$ cat src/rtl/writeback_unit_pkg.sv
// Shared definitions for the write-back path.
// Register file and decode use the same defaults and entry record.
//   ADDRSIZE_DEF / WORDSIZE_DEF / DEPTH_DEF : default widths and load buffer depth
//   wb_entry_t                              : one pending register write {rd, data}
//   cnt_width()                             : width of an occupancy counter for a given depth
package writeback_unit_pkg;

    localparam int ADDRSIZE_DEF = 5;
    localparam int WORDSIZE_DEF = 64;
    localparam int DEPTH_DEF    = 2;

    typedef struct packed {
        logic [ADDRSIZE_DEF-1:0] rd;
        logic [WORDSIZE_DEF-1:0] data;
    } wb_entry_t;

    // A count must reach DEPTH itself, so it needs one bit more than a pointer.
    function automatic int cnt_width(input int depth);
        return $clog2(depth) + 1;
    endfunction

endpackage

$ cat src/rtl/writeback_unit_if.sv
// Bus between the execute/load/decode stages and the write-back unit.
//   master : drives ALU results, load responses and decode source addresses
//   slave  : the write-back unit; returns ld_ready, the register file write
//            port (regwr/rd/rddata), pending flags and load buffer occupancy
interface writeback_unit_if
    import writeback_unit_pkg::*;
#(
    parameter int ADDRSIZE = ADDRSIZE_DEF,
    parameter int WORDSIZE = WORDSIZE_DEF,
    parameter int DEPTH    = DEPTH_DEF
);

    localparam int CNTW = cnt_width(DEPTH);

    logic                alu_valid;
    logic [ADDRSIZE-1:0] alu_rd;
    logic [WORDSIZE-1:0] alu_data;

    logic                ld_valid;
    logic                ld_ready;
    logic [ADDRSIZE-1:0] ld_rd;
    logic [WORDSIZE-1:0] ld_data;

    logic                regwr;
    logic [ADDRSIZE-1:0] rd;
    logic [WORDSIZE-1:0] rddata;

    logic [ADDRSIZE-1:0] rs1;
    logic [ADDRSIZE-1:0] rs2;
    logic                rs1_pend;
    logic                rs2_pend;

    logic [CNTW-1:0]     ld_count;

    modport master (
        output alu_valid, alu_rd, alu_data,
        output ld_valid, ld_rd, ld_data,
        output rs1, rs2,
        input  ld_ready, regwr, rd, rddata, rs1_pend, rs2_pend, ld_count
    );

    modport slave (
        input  alu_valid, alu_rd, alu_data,
        input  ld_valid, ld_rd, ld_data,
        input  rs1, rs2,
        output ld_ready, regwr, rd, rddata, rs1_pend, rs2_pend, ld_count
    );

endinterface

$ cat src/rtl/writeback_unit_wb_fifo.sv
// Show-ahead load buffer for the write-back unit.
// Ports:
//   clk, rst_n            : clock, synchronous active-low reset (empties the buffer)
//   push, push_rd/data    : enqueue one entry
//   pop                   : dequeue the head; head_rd/head_data always show the head
//   count                 : number of valid entries (0..DEPTH)
//   entry_rd, entry_valid : every slot's rd and valid bit, for the pending compare
// The owner never pushes when full or pops when empty.
module wb_fifo
    import writeback_unit_pkg::*;
#(
    parameter int ADDRSIZE = ADDRSIZE_DEF,
    parameter int WORDSIZE = WORDSIZE_DEF,
    parameter int DEPTH    = DEPTH_DEF,
    parameter int CNTW     = cnt_width(DEPTH)
) (
    input  logic                            clk,
    input  logic                            rst_n,
    input  logic                            push,
    input  logic [ADDRSIZE-1:0]             push_rd,
    input  logic [WORDSIZE-1:0]             push_data,
    input  logic                            pop,
    output logic [ADDRSIZE-1:0]             head_rd,
    output logic [WORDSIZE-1:0]             head_data,
    output logic [CNTW-1:0]                 count,
    output logic [DEPTH-1:0][ADDRSIZE-1:0]  entry_rd,
    output logic [DEPTH-1:0]                entry_valid
);

    localparam int PTRW = $clog2(DEPTH);

    logic [DEPTH-1:0][ADDRSIZE-1:0] rd_mem;
    logic [WORDSIZE-1:0]            data_mem [DEPTH];
    logic [DEPTH-1:0]               valid_mem;
    logic [PTRW-1:0]                wr_ptr;
    logic [PTRW-1:0]                rd_ptr;
    logic [CNTW-1:0]                count_q;

    always_ff @(posedge clk) begin
        if (!rst_n) begin
            wr_ptr    <= '0;
            rd_ptr    <= '0;
            count_q   <= '0;
            valid_mem <= '0;
        end else begin
            // Pop is applied before push so a push into the slot just freed wins.
            if (pop) begin
                valid_mem[rd_ptr] <= 1'b0;
                rd_ptr            <= rd_ptr + PTRW'(1);
            end
            if (push) begin
                valid_mem[wr_ptr] <= 1'b1;
                rd_mem[wr_ptr]    <= push_rd;
                wr_ptr            <= wr_ptr + PTRW'(1);
            end
            count_q <= count_q + CNTW'(push) - CNTW'(pop);
        end
    end

    // Payload needs no reset; it is qualified by valid_mem.
    always_ff @(posedge clk) begin
        if (rst_n && push) begin
            data_mem[wr_ptr] <= push_data;
        end
    end

    assign head_rd     = rd_mem[rd_ptr];
    assign head_data   = data_mem[rd_ptr];
    assign count       = count_q;
    assign entry_rd    = rd_mem;
    assign entry_valid = valid_mem;

endmodule

$ cat src/rtl/writeback_unit.sv
// Write-back unit: merges ALU results and load responses onto the single
// register file write port, buffering loads that lose arbitration.
// Ports:
//   clk   : clock
//   rst_n : synchronous active-low reset
//   bus   : writeback_unit_if.slave
//           alu_*            ALU result, always accepted
//           ld_* / ld_ready  load response handshake
//           regwr/rd/rddata  registered register file write
//           rs1/rs2 -> rs1_pend/rs2_pend  in-flight write check for decode
//           ld_count         buffered load entries
module writeback_unit
    import writeback_unit_pkg::*;
#(
    parameter int ADDRSIZE = ADDRSIZE_DEF,
    parameter int WORDSIZE = WORDSIZE_DEF,
    parameter int DEPTH    = DEPTH_DEF
) (
    input  logic             clk,
    input  logic             rst_n,
    writeback_unit_if.slave  bus
);

    localparam int CNTW = cnt_width(DEPTH);

    logic                           ld_ready;
    logic                           ld_acc;
    logic [CNTW-1:0]                count;
    logic [ADDRSIZE-1:0]            head_rd;
    logic [WORDSIZE-1:0]            head_data;
    logic [DEPTH-1:0][ADDRSIZE-1:0] entry_rd;
    logic [DEPTH-1:0]               entry_valid;

    logic                push;
    logic                pop;
    logic                sel_valid;
    logic [ADDRSIZE-1:0] sel_rd;
    logic [WORDSIZE-1:0] sel_data;
    logic                sel_write;

    logic                regwr_q;
    logic [ADDRSIZE-1:0] rd_q;
    logic [WORDSIZE-1:0] rddata_q;

    logic                rs1_hit;
    logic                rs2_hit;

    // Ready looks only at the registered count; a same-cycle pop does not
    // open a slot until the next cycle.
    assign ld_ready = rst_n && (count != CNTW'(DEPTH));
    assign ld_acc   = bus.ld_valid && ld_ready;

    // Priority: ALU, then buffered head, then the incoming load directly.
    always_comb begin
        push      = 1'b0;
        pop       = 1'b0;
        sel_valid = 1'b0;
        sel_rd    = '0;
        sel_data  = '0;
        if (bus.alu_valid) begin
            sel_valid = 1'b1;
            sel_rd    = bus.alu_rd;
            sel_data  = bus.alu_data;
            push      = ld_acc;
        end else if (count != '0) begin
            sel_valid = 1'b1;
            sel_rd    = head_rd;
            sel_data  = head_data;
            pop       = 1'b1;
            push      = ld_acc;
        end else if (ld_acc) begin
            sel_valid = 1'b1;
            sel_rd    = bus.ld_rd;
            sel_data  = bus.ld_data;
        end
    end

    // x0 entries are consumed above but never reach the register file.
    assign sel_write = sel_valid && (sel_rd != '0);

    wb_fifo #(
        .ADDRSIZE (ADDRSIZE),
        .WORDSIZE (WORDSIZE),
        .DEPTH    (DEPTH),
        .CNTW     (CNTW)
    ) u_fifo (
        .clk         (clk),
        .rst_n       (rst_n),
        .push        (push),
        .push_rd     (bus.ld_rd),
        .push_data   (bus.ld_data),
        .pop         (pop),
        .head_rd     (head_rd),
        .head_data   (head_data),
        .count       (count),
        .entry_rd    (entry_rd),
        .entry_valid (entry_valid)
    );

    // rd/rddata hold their last written value when nothing is written.
    always_ff @(posedge clk) begin
        if (!rst_n) begin
            regwr_q  <= 1'b0;
            rd_q     <= '0;
            rddata_q <= '0;
        end else begin
            regwr_q <= sel_write;
            if (sel_write) begin
                rd_q     <= sel_rd;
                rddata_q <= sel_data;
            end
        end
    end

    // A write is in flight if it sits in the buffer or is on the port now.
    always_comb begin
        rs1_hit = regwr_q && (rd_q == bus.rs1);
        rs2_hit = regwr_q && (rd_q == bus.rs2);
        for (int i = 0; i < DEPTH; i++) begin
            if (entry_valid[i] && (entry_rd[i] == bus.rs1)) rs1_hit = 1'b1;
            if (entry_valid[i] && (entry_rd[i] == bus.rs2)) rs2_hit = 1'b1;
        end
    end

    assign bus.rs1_pend = (bus.rs1 != '0) && rs1_hit;
    assign bus.rs2_pend = (bus.rs2 != '0) && rs2_hit;
    assign bus.ld_ready = ld_ready;
    assign bus.regwr    = regwr_q;
    assign bus.rd       = rd_q;
    assign bus.rddata   = rddata_q;
    assign bus.ld_count = count;

endmodule

$ cat src/flat_wrapper.sv
// flat-port wrapper written by rule: the top's interface ports become plain ports
module writeback_unit_flat import writeback_unit_pkg::*;
#(
    parameter int ADDRSIZE = ADDRSIZE_DEF,
    parameter int WORDSIZE = WORDSIZE_DEF,
    parameter int DEPTH    = DEPTH_DEF
)
  (clk, rst_n, bus_alu_valid, bus_alu_rd, bus_alu_data, bus_ld_valid, bus_ld_rd, bus_ld_data, bus_rs1, bus_rs2, bus_ld_ready, bus_regwr, bus_rd, bus_rddata, bus_rs1_pend, bus_rs2_pend, bus_ld_count);
  writeback_unit_if #(.ADDRSIZE(ADDRSIZE), .WORDSIZE(WORDSIZE), .DEPTH(DEPTH)) bus_i ();
  input  logic clk;
  input  logic rst_n;
  input wire logic [$bits(bus_i.alu_valid)-1:0] bus_alu_valid;
  input wire logic [$bits(bus_i.alu_rd)-1:0] bus_alu_rd;
  input wire logic [$bits(bus_i.alu_data)-1:0] bus_alu_data;
  input wire logic [$bits(bus_i.ld_valid)-1:0] bus_ld_valid;
  input wire logic [$bits(bus_i.ld_rd)-1:0] bus_ld_rd;
  input wire logic [$bits(bus_i.ld_data)-1:0] bus_ld_data;
  input wire logic [$bits(bus_i.rs1)-1:0] bus_rs1;
  input wire logic [$bits(bus_i.rs2)-1:0] bus_rs2;
  output wire logic [$bits(bus_i.ld_ready)-1:0] bus_ld_ready;
  output wire logic [$bits(bus_i.regwr)-1:0] bus_regwr;
  output wire logic [$bits(bus_i.rd)-1:0] bus_rd;
  output wire logic [$bits(bus_i.rddata)-1:0] bus_rddata;
  output wire logic [$bits(bus_i.rs1_pend)-1:0] bus_rs1_pend;
  output wire logic [$bits(bus_i.rs2_pend)-1:0] bus_rs2_pend;
  output wire logic [$bits(bus_i.ld_count)-1:0] bus_ld_count;
  assign bus_i.alu_valid = bus_alu_valid;
  assign bus_i.alu_rd = bus_alu_rd;
  assign bus_i.alu_data = bus_alu_data;
  assign bus_i.ld_valid = bus_ld_valid;
  assign bus_i.ld_rd = bus_ld_rd;
  assign bus_i.ld_data = bus_ld_data;
  assign bus_i.rs1 = bus_rs1;
  assign bus_i.rs2 = bus_rs2;
  assign bus_ld_ready = bus_i.ld_ready;
  assign bus_regwr = bus_i.regwr;
  assign bus_rd = bus_i.rd;
  assign bus_rddata = bus_i.rddata;
  assign bus_rs1_pend = bus_i.rs1_pend;
  assign bus_rs2_pend = bus_i.rs2_pend;
  assign bus_ld_count = bus_i.ld_count;
  writeback_unit #(.ADDRSIZE(ADDRSIZE), .WORDSIZE(WORDSIZE), .DEPTH(DEPTH)) u_core (.clk(clk), .rst_n(rst_n), .bus(bus_i));
endmodule
$ cat config.mk
export PLATFORM = asap7
export DESIGN_NAME = writeback_unit_flat
export DESIGN_NICKNAME = d
export VERILOG_FILES = /design/src/rtl/writeback_unit_pkg.sv /design/src/rtl/writeback_unit_if.sv /design/src/rtl/writeback_unit_wb_fifo.sv /design/src/rtl/writeback_unit.sv /design/src/flat_wrapper.sv
export SDC_FILE = /design/constraint.sdc
export NUM_CORES = 1
export LEC_CHECK = 0
export BUFFER_PORTS_ARGS = -buffer_cell BUFx3_ASAP7_75t_R
export CAP_MARGIN = 20
export CORE_MARGIN = 2
export CORE_UTILIZATION = 35
export CORNER = TC
export CTS_BUF_LIST = BUFx4_ASAP7_75t_R
export DETAILED_ROUTE_END_ITERATION = 12
export PLACE_DENSITY = 0.62
export SETUP_SLACK_MARGIN = 50.0
export SYNTH_ARGS = -nofsm -noshare
export SYNTH_HDL_FRONTEND = slang
export SYNTH_SLANG_ARGS = --single-unit
$ cat constraint.sdc
# times in ps, capacitances in fF
create_clock -name clk -period 340 [get_ports clk]
set_clock_uncertainty 20 [all_clocks]
set_input_delay 17 -clock clk [delete_from_list [all_inputs] [get_ports clk]]
set_output_delay 17 -clock clk [all_outputs]
set_load 0.5 [all_outputs]
$ cat asap7_excerpts/config.mk
# Some lines of asap7/config.mk
# A value set with ?= is a default, which the design's own settings replace.
export DONT_USE_CELLS          = *x1p*_ASAP7* *xp*_ASAP7*
export DONT_USE_CELLS          += SDF* ICG*
export IO_PLACER_H             ?= M4
export IO_PLACER_V             ?= M5
export MIN_ROUTING_LAYER       ?= M2
export MIN_CLK_ROUTING_LAYER   ?= M4
export MAX_ROUTING_LAYER       ?= M7
$ cat asap7_excerpts/tech.lef
# Some lines of asap7/lef/asap7_tech_1x_201209.lef
LAYER M1
  TYPE ROUTING ;
  DIRECTION VERTICAL ;
  PITCH 0.036 ;
  WIDTH 0.018 ;
END M1
LAYER M2
  TYPE ROUTING ;
  DIRECTION HORIZONTAL ;
  WIDTH 0.018 ;
  PITCH 0.045 0.036 ;
END M2
LAYER M3
  TYPE ROUTING ;
  DIRECTION VERTICAL ;
  PITCH 0.036 ;
  WIDTH 0.018 ;
END M3
LAYER M4
  TYPE ROUTING ;
  DIRECTION HORIZONTAL ;
  PITCH 0.048 ;
  WIDTH 0.024 ;
END M4
LAYER M5
  TYPE ROUTING ;
  DIRECTION VERTICAL ;
  PITCH 0.048 ;
  WIDTH 0.024 ;
END M5
LAYER M6
  TYPE ROUTING ;
  DIRECTION HORIZONTAL ;
  PITCH 0.064 ;
  WIDTH 0.032 ;
END M6
LAYER M7
  TYPE ROUTING ;
  DIRECTION VERTICAL ;
  PITCH 0.064 ;
  WIDTH 0.032 ;
  TYPE ROUTING ;
  DIRECTION VERTICAL ;
END M7
# Some lines of asap7/lef/asap7sc7p5t_28_R_1x_220121a.lef
SITE asap7sc7p5t
  CLASS CORE ;
  SIZE 0.054 BY 0.270 ;
END asap7sc7p5t
$ cat asap7_excerpts/setRC.tcl
# Some lines of asap7/setRC.tcl
# kohm/um and fF/um, for estimates until the routed wires are extracted.
set_layer_rc -layer M2 -resistance 4.62311E-02 -capacitance 1.84542E-01
set_layer_rc -layer M3 -resistance 3.63251E-02 -capacitance 1.53955E-01
set_layer_rc -layer M4 -resistance 2.03083E-02 -capacitance 1.89434E-01
set_layer_rc -layer M5 -resistance 1.93005E-02 -capacitance 1.71593E-01
set_layer_rc -layer M6 -resistance 1.18619E-02 -capacitance 1.76146E-01
set_layer_rc -layer M7 -resistance 1.25311E-02 -capacitance 1.47030E-01
set_wire_rc -signal -resistance 3.23151E-02 -capacitance 1.73323E-01
set_wire_rc -clock -resistance 5.13971E-02 -capacitance 1.44549E-01
$ cat asap7_excerpts/cells.lib
/* Excerpt of the cell library that the flow read, with its values unchanged. It holds, for a
   selection of cell families, the type with the most instances after synthesis (run 1). Some cells
   of the worst setup path after synthesis (run 1) are included. Delay tables are given for some
   arcs of that path. All files have the units and conditions of the first. Other cells, attributes
   and tables are omitted. */
/* asap7/lib/NLDM/asap7sc7p5t_AO_RVT_TT_nldm_211120.lib.gz */
library (asap7sc7p5t_AO_RVT_TT_nldm_211120) {
  delay_model : table_lookup;
  capacitive_load_unit (1,ff);
  leakage_power_unit : "1pW";
  time_unit : "1ps";
  voltage_unit : "1V";
  nom_temperature : 25;
  nom_voltage : 0.7;
  operating_conditions (PVT_0P7V_25C) {
    process : 1;
    temperature : 25;
    voltage : 0.7;
  }
  cell (AO21x1_ASAP7_75t_R) {
    area : 0.08748;
    leakage_power () {
      value : 121.333;
    }
    pin (Y) {
      direction : output;
      function : "(A1 * A2) + (B)";
    }
    pin (A1) {
      direction : input;
      capacitance : 0.556025;
    }
    pin (A2) {
      direction : input;
      capacitance : 0.57002;
    }
    pin (B) {
      direction : input;
      capacitance : 0.570737;
    }
  }
}
/* asap7/lib/NLDM/asap7sc7p5t_SEQ_RVT_TT_nldm_220123.lib */
library (asap7sc7p5t_SEQ_RVT_TT_nldm_220123) {
  lu_table_template (delay_template_7x7) {
    variable_1 : input_net_transition;
    variable_2 : total_output_net_capacitance;
  }
  cell (DFFHQNx1_ASAP7_75t_R) {
    area : 0.2916;
    leakage_power () {
      value : 229.737;
    }
    pin (QN) {
      direction : output;
      function : "IQN";
      timing () {
        related_pin : "CLK";
        timing_sense : non_unate;
        timing_type : rising_edge;
        cell_rise (delay_template_7x7) {
          index_1 ("5, 10, 20, 40, 80, 160, 320");
          index_2 ("0.72, 1.44, 2.88, 5.76, 11.52, 23.04, 46.08");
          values ( \
            "46.8856, 51.7585, 59.6949, 73.0025, 96.6372, 142.289, 233.065", \
            "48.6113, 53.4897, 61.4278, 74.7336, 98.3684, 144.016, 234.801", \
            "51.8696, 56.7494, 64.6866, 77.9935, 101.628, 147.28, 238.056", \
            "57.2704, 62.1524, 70.0953, 83.3979, 107.046, 152.682, 243.462", \
            "64.7174, 69.5804, 77.5282, 90.8352, 114.478, 160.117, 250.894", \
            "74.8327, 79.7006, 87.6505, 100.964, 124.6, 170.263, 261.046", \
            "88.0252, 92.9301, 100.866, 114.184, 137.832, 183.475, 274.383" \
          );
        }
      }
    }
    pin (CLK) {
      direction : input;
      capacitance : 0.474736;
    }
    pin (D) {
      direction : input;
      capacitance : 0.558822;
    }
    ff (IQN,IQNN) {
      clocked_on : "CLK";
      next_state : "!D";
    }
  }
}
/* asap7/lib/NLDM/asap7sc7p5t_SIMPLE_RVT_TT_nldm_211120.lib.gz */
library (asap7sc7p5t_SIMPLE_RVT_TT_nldm_211120) {
  lu_table_template (delay_template_7x7_x1) {
    variable_1 : input_net_transition;
    variable_2 : total_output_net_capacitance;
  }
  cell (AND2x4_ASAP7_75t_R) {
    area : 0.1458;
    pin (Y) {
      direction : output;
      function : "(A * B)";
      timing () {
        related_pin : "A";
        timing_sense : positive_unate;
        timing_type : combinational;
        cell_rise (delay_template_7x7_x1) {
          index_1 ("5, 10, 20, 40, 80, 160, 320");
          index_2 ("2.88, 5.76, 11.52, 23.04, 46.08, 92.16, 184.32");
          values ( \
            "19.0612, 22.6542, 28.9304, 40.6716, 63.6538, 109.417, 200.8", \
            "20.2724, 23.8726, 30.1487, 41.8927, 64.878, 110.643, 202.022", \
            "22.5396, 26.1256, 32.4097, 44.1391, 67.1405, 112.907, 204.301", \
            "26.273, 29.9718, 36.3177, 48.1194, 71.1089, 116.886, 208.277", \
            "31.665, 35.4162, 41.8738, 53.7463, 76.8391, 122.658, 214.038", \
            "38.6182, 42.5711, 49.1244, 61.0611, 84.1754, 130.051, 221.479", \
            "46.8145, 51.3175, 58.1723, 70.2715, 93.3715, 139.166, 231.21" \
          );
        }
      }
    }
    pin (A) {
      direction : input;
      capacitance : 1.02282;
    }
    pin (B) {
      direction : input;
      capacitance : 0.986417;
    }
  }
  cell (NOR2x1_ASAP7_75t_R) {
    area : 0.08748;
    leakage_power () {
      value : 82.0628;
    }
    pin (Y) {
      direction : output;
      function : "(!A * !B)";
    }
    pin (A) {
      direction : input;
      capacitance : 1.00136;
    }
    pin (B) {
      direction : input;
      capacitance : 1.01718;
    }
  }
}
The excerpt's cells in the synthesized netlist (run 1)
Instances and area: AO21x1 (count 269, area 23.532 µm²); DFFHQNx1 (count 215, area 62.694 µm²); NOR2x1 (count 197, area 17.234 µm²); AND2x4 (count 1, area 0.146 µm²); types not in the excerpt (29) (count 487, area 46.175 µm²); all cells (count 1169, area 149.780 µm²).

Worst setup path after synthesis (run 1), arc by arc
Ideal clock, no wire load.

Path kind: register to register. Launch clock arrival: 0.0 ps.

Arcs: DFFHQNx1 (pins CLK to QN, edge in and out rise to rise, input transition 0.0 ps, fanout 1, load capacitance 1.20 fF, arc delay 48.4 ps); BUFx6f (pins A to Y, edge in and out rise to rise, input transition 22.5 ps, fanout 9, load capacitance 6.73 fF, arc delay 23.5 ps); AND2x4 (pins A to Y, edge in and out rise to rise, input transition 14.4 ps, fanout 4, load capacitance 2.27 fF, arc delay 20.5 ps); AND4x1 (pins D to Y, edge in and out rise to rise, input transition 10.4 ps, fanout 3, load capacitance 2.31 fF, arc delay 38.9 ps); BUFx6f (pins A to Y, edge in and out rise to rise, input transition 28.4 ps, fanout 10, load capacitance 5.42 fF, arc delay 24.0 ps); AO221x2 (pins B1 to Y, edge in and out rise to rise, input transition 12.8 ps, fanout 2, load capacitance 3.21 fF, arc delay 35.5 ps); NOR3x2 (pins A to Y, edge in and out rise to fall, input transition 22.9 ps, fanout 6, load capacitance 4.33 fF, arc delay 19.7 ps); NAND2x1 (pins B to Y, edge in and out fall to rise, input transition 30.6 ps, fanout 2, load capacitance 1.16 fF, arc delay 18.2 ps); BUFx3 (pins A to Y, edge in and out rise to rise, input transition 19.7 ps, fanout 10, load capacitance 5.73 fF, arc delay 26.8 ps); BUFx3 (pins A to Y, edge in and out rise to rise, input transition 21.0 ps, fanout 10, load capacitance 5.17 fF, arc delay 26.4 ps); OA211x2 (pins A2 to Y, edge in and out rise to rise, input transition 19.5 ps, fanout 1, load capacitance 0.56 fF, arc delay 27.3 ps).

Arrival time: 309.3 ps. Data required time: 299.9 ps. Path slack: -9.4 ps.

==> metrics.md, run 1 <==
| Metric | Value |
|---|---|
| Status | `finished with violations` |
| Violated checks | `setup timing` |
| Fraction of registers with async set/reset | `0%` |
| Synth Flop Type | `DFFHQNx1` |
| Cell area after synthesis | `150 sq um` |
| Diodes inserted | `0` |
| Tmin final | `360 ps` |
| Final hold violation count | `0` |
| Clock root cell | `BUFx4` |
| Syn Inst Count | `1169` |
| Design Area, Final | `251 sq um` |
| Power Dens Cells | `11200 nW/um^2` |
| Hold crit path type | `in -> reg` |
| Die Width | `24.7 um` |
| DIE HEIGHT | `24.7 um` |
| Routed WL | `5310 um` |
| Crit path max-delay cell type | `DFFHQNx1` |
| CP Max Fanout | `5` |
| Worst r2r path cells | `11` |
| Synth warn | `1` |
| Avg WL per Cell | `2.36 um` |
| Final ANT Viol Nets | `0` |
| IO buf count | `226` |
| Cell family contributing the most delay on the critical path | `buffers and inverters` |
| Critical R2R Capture | `u_core.bus.rddata[30]` |
| Clock Sinks | `215` |
| Critical path capture point type | `register` |
| Hold path endpoint | `u_core.u_fifo.data_mem[0][46]` |
| Starting density of the core | `35.4%` |
| Max-cap violations | `0` |
| WP buf/inv | `5` |
| Final nets | `2224` |
| Worst slew pin tran | `191 ps` |
| Via count | `15200` |
| RSZ-0062 raised after global routing | `yes` |
| CTS tree | `built` |
| Core Area | `423 sq um` |
| First-pass GRT wire length | `6720 um` |
| Nature of the critical path startpoint | `register` |
| Area contributors post-synth | `DFFHQNx1, AO21x1, NOR2x1, AO222x2, OA211x2` |
| Largest area contributor in the netlist | `DFFHQNx1` |
| # setup viols final | `108` |
| CP max stage delay | `65 ps` |
| Slew HR | `40.4%` |
| RR Startpoint | `u_core.u_fifo.count[1]` |
| #FFs+latches synth | `215` |
| Crit Path Class | `reg -> reg` |
| Most frequent cell on the critical path | `BUFx6f` |
| Count leader, synth | `AO21x1` |
| Synth cell count leaders | `AO21x1, DFFHQNx1, NOR2x1, INVx1, BUFx2` |
| Total global-route track usage | `8.55%` |
| Vias/cell | `6.73` |
| Hold path startpoint | `bus_ld_data[46]` |
| Max clock buf depth | `3` |
| Number of CTS-inserted buffers | `41` |
| Post-route DRC | `0` |
| Slew Viols, Final | `0` |
| Crit path DAT | `427 ps` |
| Top Ports | `227` |
| # H-tree levels | `2` |
| Post-DP Area | `174 sq um` |
| Max VDD drop | `3.49 mV` |
| Drt initial violations | `282` |
| LEAKAGE | `255 nW` |
| Post-Syn Area per Cell | `0.128 sq um` |
| Die area | `609 sq um` |
| Post-synthesis net count | `1321` |
| Fin crit share | `106%` |
| Worst EP required | `407 ps` |
| First-pass detailed-route iteration total | `4` |
| GR Overflow Total | `0` |
| Vias in the first global route | `12400` |
| Worst-Skew Late Latency | `97 ps` |
| Worst setup margin | `-19.8 ps` |
| Post-synth top area share | `41.9%` |
| Fmax | `2780 MHz` |
| CTS clk-pin slew, worst paths | `18 ps` |
| Largest net degree at the start of global routing | `81` |
| Setup_tns | `-1258 ps` |
| GP Congestion | `0.541` |
| WHS Path Cells | `7` |
| Detailed placer's ending HPWL | `2780 um` |
| Reg-to-reg slack, setup | `-20 ps` |
| Row cnt | `76` |
| Synthesis-to-finish area growth | `67.7%` |
| Sequential area share after synthesis | `41.9%` |
| Critical path, cell by cell | `BUFx3, BUFx6f, AOI211x1, AO21x1, AO221x2, NOR3x2, BUFx6f, NAND2x2, BUFx6f, BUFx6f, OA211x2` |
| Synth unique cells | `33` |
| Share of layout cells above drive strength 1 | `64.1%` |
| Fill count | `1835` |
[stage by stage]
step / power (mW) / std cells / setup slack, ps / hold slack [ps] / utilization, %
5_1_grt: 2.90 / 2252 / -32.6 / -0.584 / 59.3
2_1_floorplan: 1.72 / 1169 / -1.84 / 5.20 / -
3_3_place_gp: 1.87 / 1504 / -12.4 / 22.8 / 41.1
6_report: 2.81 / 2252 / -19.8 / 8.59 / 59.3
4_1_cts: 2.61 / 1948 / -19.1 / -78.2 / 50.7
3_5_place_dp: 1.88 / 1504 / -18.8 / 23.0 / 41.1
[how the worst max path moves through the flow]
| stage | slack, ps | to | from | cells after the start |
|---|---|---|---|---|
| floorplan | -2 | u_core.bus.rddata[10] | u_core.u_fifo.count[1] | 10 |
| CTS | -19 | bus_rs1_pend | u_core.u_fifo.entry_rd[1] | 7 |
| global route | -33 | bus_rs1_pend | u_core.u_fifo.entry_rd[4] | 7 |
| detailed placement | -19 | u_core.bus.rddata[3] | u_core.u_fifo.count[1] | 7 |
| finish | -20 | u_core.bus.rddata[30] | u_core.u_fifo.count[1] | 11 |
| global placement | -12 | u_core.bus.rddata[3] | u_core.u_fifo.count[1] | 7 |
[worst min-delay path, delay by kind of cell]
family                 cells  cell delay [ps]
buffers and inverters      6              100
AO/OA/AOI/OAI              1               21
[sequential cells by signal, indices dropped and copies added (netlist names), named ones only]
name,flops
u_core.bus.rd,5
u_core.u_fifo.count,2
u_core.u_fifo.wr_ptr,1
u_core.u_fifo.data_mem,128
u_core.u_fifo.entry_valid,2
u_core.bus.regwr,1
u_core.u_fifo.entry_rd,10
u_core.bus.rddata,64
u_core.u_fifo.rd_ptr,1
[cells by family after synthesis]
family                 after synthesis  share of synthesized area (%)
AO/OA/AOI/OAI                      433                           31.0
XOR/XNOR                            23                           2.46
buffers and inverters              246                           9.50
flip-flops                         215                           41.9
AND/OR/NAND/NOR                    252                           15.2
[what timing repair did]
action | in CTS | in global routing
gates cloned | 18 | 40
gates resized for setup | 83 | 212
pin swaps | 35 | 55
setup buffers | 28 | 19
hold buffers | 327 | 245
setup endpoints to repair | 178 | 215
endpoints found under the hold margin | 213 | 105
[per-layer routing]
| metal | vias up | wire length, um | track usage, % |
|---|---|---|---|
| M7 | - | 0 | 0 |
| M6 | 0 | 0 | 0 |
| M1 | 5852 | - | - |
| M3 | 991 | 2640 | 16.8 |
| M4 | 215 | 559 | 3.61 |
| M2 | 8101 | 1860 | 18.5 |
| M5 | 0 | 256 | 3.01 |
[placed cells by master (no fill, tap or decap), types with 3 or more instances in the layout]
master    instances
AND2x4            7
OR2x2             3
BUFx16f           8
BUFx4f            5
AND3x1            9
NOR2x2          119
AO222x2          63
OA21x2           13
AO21x1          269
BUFx12f          48
XNOR2x2           4
OR3x1             3
BUFx24            4
AOI21x1           4
INVx1           145
NOR2x1           79
INVx2             7
BUFx2           572
AND4x1           10
XOR2x2           19
AND2x2            3
DFFHQNx1        214
BUFx4            67
NAND2x1           8
BUFx3           273
OA211x2          73
BUFx6f           42
[where the power goes]
| group | leakage [nW] | switching (mW) | internal [mW] |
|---|---|---|---|
| sequential | 49.2 | 0.167 | 1.04 |
| clock | 7.98 | 0.290 | 0.333 |
| combinational | 198 | 0.355 | 0.632 |
[cell type report]
cell class | instances | area, sq um | share of cell area [%]
clock inverters | 8 | 0.496 | 0.197
repair buffers | 959 | 90.2 | 35.9
flip-flops and latches | 215 | 62.7 | 25.0
well taps | 152 | 4.43 | 1.76
clock buffers | 63 | 6.43 | 2.56
multi-input cells | 708 | 80.3 | 32.0
inverters | 147 | 6.53 | 2.60
No activity file was read; power rests on OpenSTA's default activity.
==> run 2: changes to the inputs <==
--- a/config.mk
+++ b/config.mk
@@ -7,12 +7,12 @@
 export LEC_CHECK = 0
 export BUFFER_PORTS_ARGS = -buffer_cell BUFx3_ASAP7_75t_R
 export CAP_MARGIN = 20
-export CORE_MARGIN = 2
 export CORE_UTILIZATION = 35
 export CORNER = TC
 export CTS_BUF_LIST = BUFx4_ASAP7_75t_R
+export CTS_CLUSTER_SIZE = 30
 export DETAILED_ROUTE_END_ITERATION = 12
-export PLACE_DENSITY = 0.62
+export PLACE_DENSITY = 0.6
 export SETUP_SLACK_MARGIN = 50.0
 export SYNTH_ARGS = -nofsm -noshare
 export SYNTH_HDL_FRONTEND = slang
==> constraint.sdc (replaced) <==
# times in ps, capacitances in fF
create_clock -name clk -period 355 [get_ports clk]
set_clock_uncertainty 20 [all_clocks]
set_input_delay 17.75 -clock clk [delete_from_list [all_inputs] [get_ports clk]]
set_output_delay 17.75 -clock clk [all_outputs]
set_load 0.5 [all_outputs]
==> run 2 against run 1 <==
  * The flow still finishes with violations (setup timing)
  * Highest routed layer unchanged
  * Sequential power shrank 5%
  * Critical path depth fell by 1
  * First-iteration DRC count is 32% higher
==> metrics.md, run 2 (synthesis results as in run 1) <==
| Metric | Value |
|---|---|
| Status | `finished with violations` |
| Violated checks | `setup timing` |
| Worst slew pin tran | `195 ps (+4.17 ps)` |
| Drt initial violations | `371 (+32%)` |
| Clock root cell | `BUFx4` |
| Synthesis-to-finish area growth | `62.3%` |
| Share of layout cells above drive strength 1 | `60.9% (-3.3 points)` |
| Max VDD drop | `3.34 mV (-4.2%)` |
| Final hold violation count | `0 (unchanged)` |
| Via count | `14900 (-1.9%)` |
| Dpl cells | `1489 (-1.0%)` |
| Diodes inserted | `0 (unchanged)` |
| First-pass detailed-route iteration total | `4 (unchanged)` |
| Starting density of the core | `35.4% (unchanged)` |
| DIE HEIGHT | `22.7 um (-8.1%)` |
| GR Overflow Total | `0 (unchanged)` |
| Clock Sinks | `215 (unchanged)` |
| Top Ports | `227 (unchanged)` |
| Tmin final | `358 ps (-1.74 ps)` |
| Total global-route track usage | `10.0% (+1.5 points)` |
| Final hold slack | `9.30 ps (+0.709 ps)` |
| # H-tree levels | `2 (unchanged)` |
| CTS tree | `built` |
| Fill count | `1980 (+7.9%)` |
| Row cnt | `76 (unchanged)` |
| Worst setup margin | `-3.08 ps (+16.7 ps)` |
| LEAKAGE | `241 nW (-5.4%)` |
| Reg area | `62.7 sq um (unchanged)` |
| Crit path max-delay cell type | `DFFHQNx1` |
| Fmax | `2790 MHz (+0.49%)` |
| Vias in the first global route | `12500 (+0.75%)` |
| Commonest non-fill, non-tap cell in the layout | `BUFx2` |
| Largest net degree at the start of global routing | `87 (+7.4%)` |
| Max-cap violations | `0 (unchanged)` |
| Final non-filler cell total | `2218 (-1.5%)` |
| Most flops, register | `u_core.u_fifo.data_mem` |
| Nature of the critical path startpoint | `register` |
| Post-route DRC | `0 (unchanged)` |
| WHS Path Cells | `7 (unchanged)` |
| Fin crit share | `101% (-5.0 points)` |
| Most frequent cells in the layout | `BUFx2, AO21x1, BUFx3` |
| Dpl ws | `-17.6 ps (+1.19 ps)` |
| Hold crit path type | `in -> reg` |
| Worst-Skew Late Latency | `97 ps (about the same)` |
| Crit path DAT | `426 ps (about the same)` |
| Largest register FFs | `128 (unchanged)` |
| Slew Viols, Final | `0 (unchanged)` |
| CP Max Fanout | `8 (+3)` |
| Final ANT Viol Nets | `0 (unchanged)` |
| Detailed placer's ending HPWL | `2500 um (-10%)` |
| Multi-input logic area | `77.2 sq um (-3.9%)` |
| Slew HR | `39.1% (-1.3 points)` |
| IO buf count | `226 (unchanged)` |
| Final nets | `2192 (-1.4%)` |
| Final total power | `2.64 mW (-6.3%)` |
| Worst r2r path cells | `10 (-1)` |
| Avg WL per Cell | `2.20 um (-6.9%)` |
| Number of CTS-inserted buffers | `42 (+2.4%)` |
| Die Width | `22.7 um (-8.1%)` |
| Core Area | `423 sq um (unchanged)` |
| Crit Path Class | `reg -> reg` |
| Critical path capture point type | `register` |
| Power Dens Cells | `10800 nW/um^2 (-3.2%)` |
| Critical path, cell by cell | `BUFx3, AND2x4, AND4x2, BUFx3, AO222x2, NOR2x2, BUFx12f, BUFx12f, AO21x1, OA211x2` |
| RSZ-0062 raised after global routing | `yes` |
| CTS clk-pin slew, worst paths | `18 ps (about the same)` |
| Max clock buf depth | `3 (unchanged)` |
| Routed WL | `4870 um (-8.3%)` |
| # setup viols final | `2 (-98%)` |
| Worst EP required | `423 ps (+17 ps)` |
| Vias/cell | `6.70 (-0.44%)` |
| First-pass GRT wire length | `6510 um (-3.1%)` |
| CP max stage delay | `58 ps (-7 ps)` |
| GP Congestion | `0.549 (+1.5%)` |
| Die area | `515 sq um (-16%)` |
[run 2: changes by cell type in the layout (fill, tap and decap cells not counted), moves of 2 or more]
cell | before | now
BUFx10 | 2 | 0
BUFx16f | 8 | 6
BUFx2 | 572 | 565
BUFx3 | 273 | 266
BUFx6f | 42 | 27
INVx2 | 7 | 5
INVx3 | 0 | 2
INVx4 | 2 | 0
NOR2x1 | 79 | 135
NOR2x2 | 119 | 63
[run 2: layout make-up]
type,instances,share of cell area [%]
clock inverters,6,0.150
well taps,152,1.82
multi-input cells,709,31.7
repair buffers,925,35.1
flip-flops and latches,215,25.8
clock buffers,64,2.69
inverters,147,2.66
[run 2: worst paths after layout]
kind / from / endpoint / slack [ps]
max reg2reg: u_core.u_fifo.count[0] / u_core.bus.rddata[36] / -3
min reg2reg: u_core.u_fifo.data_mem[1][2] / u_core.u_fifo.data_mem[1][2] / 46
max: u_core.u_fifo.count[0] / u_core.bus.rddata[36] / -3
min: bus_ld_data[5] / u_core.u_fifo.data_mem[0][5] / 9
[run 2: repair_timing]
action / 4_1_cts / 5_1_grt
setup endpoints to repair: 190 / 199
cloned: 30 / 16
hold endpoints to repair: 215 / 100
gates resized for setup: 153 / 68
setup buffers: 32 / 17
hold buffers: 325 / 239
pin swaps: 74 / 26
[run 2: metal layers]
metal	vias to the layer above	wire, um	global-route usage, %
M7	-	0	0
M6	0	0	0
M5	0	200	3.16
M4	207	457	2.90
M3	930	2430	20.4
M2	7939	1780	22.3
M1	5788	-	-
[run 2: critical path: cells and delay by family (launching register included)]
family	cells	cell delay, ps
AOI/OAI and AO/OA	3	88
buffers and inverters	4	96
and+or+nand+nor	3	81
DFF	1	58
[run 2: stage by stage]
stage / util (%) / cell area [sq um] / setup TNS, ps
floorplan: - / 150 / 0
global placement: 40.6 / 172 / -487
detailed placement: 40.6 / 172 / -784
CTS: 51.2 / 217 / -6.51
global route: 57.4 / 243 / -208
finish: 57.4 / 243 / -5.69
[run 2: report_power, final]
group / total (mW) / switching (mW) / internal, mW
clock: 0.597 / 0.275 / 0.322
combinational: 0.898 / 0.321 / 0.576
sequential: 1.14 / 0.149 / 0.993
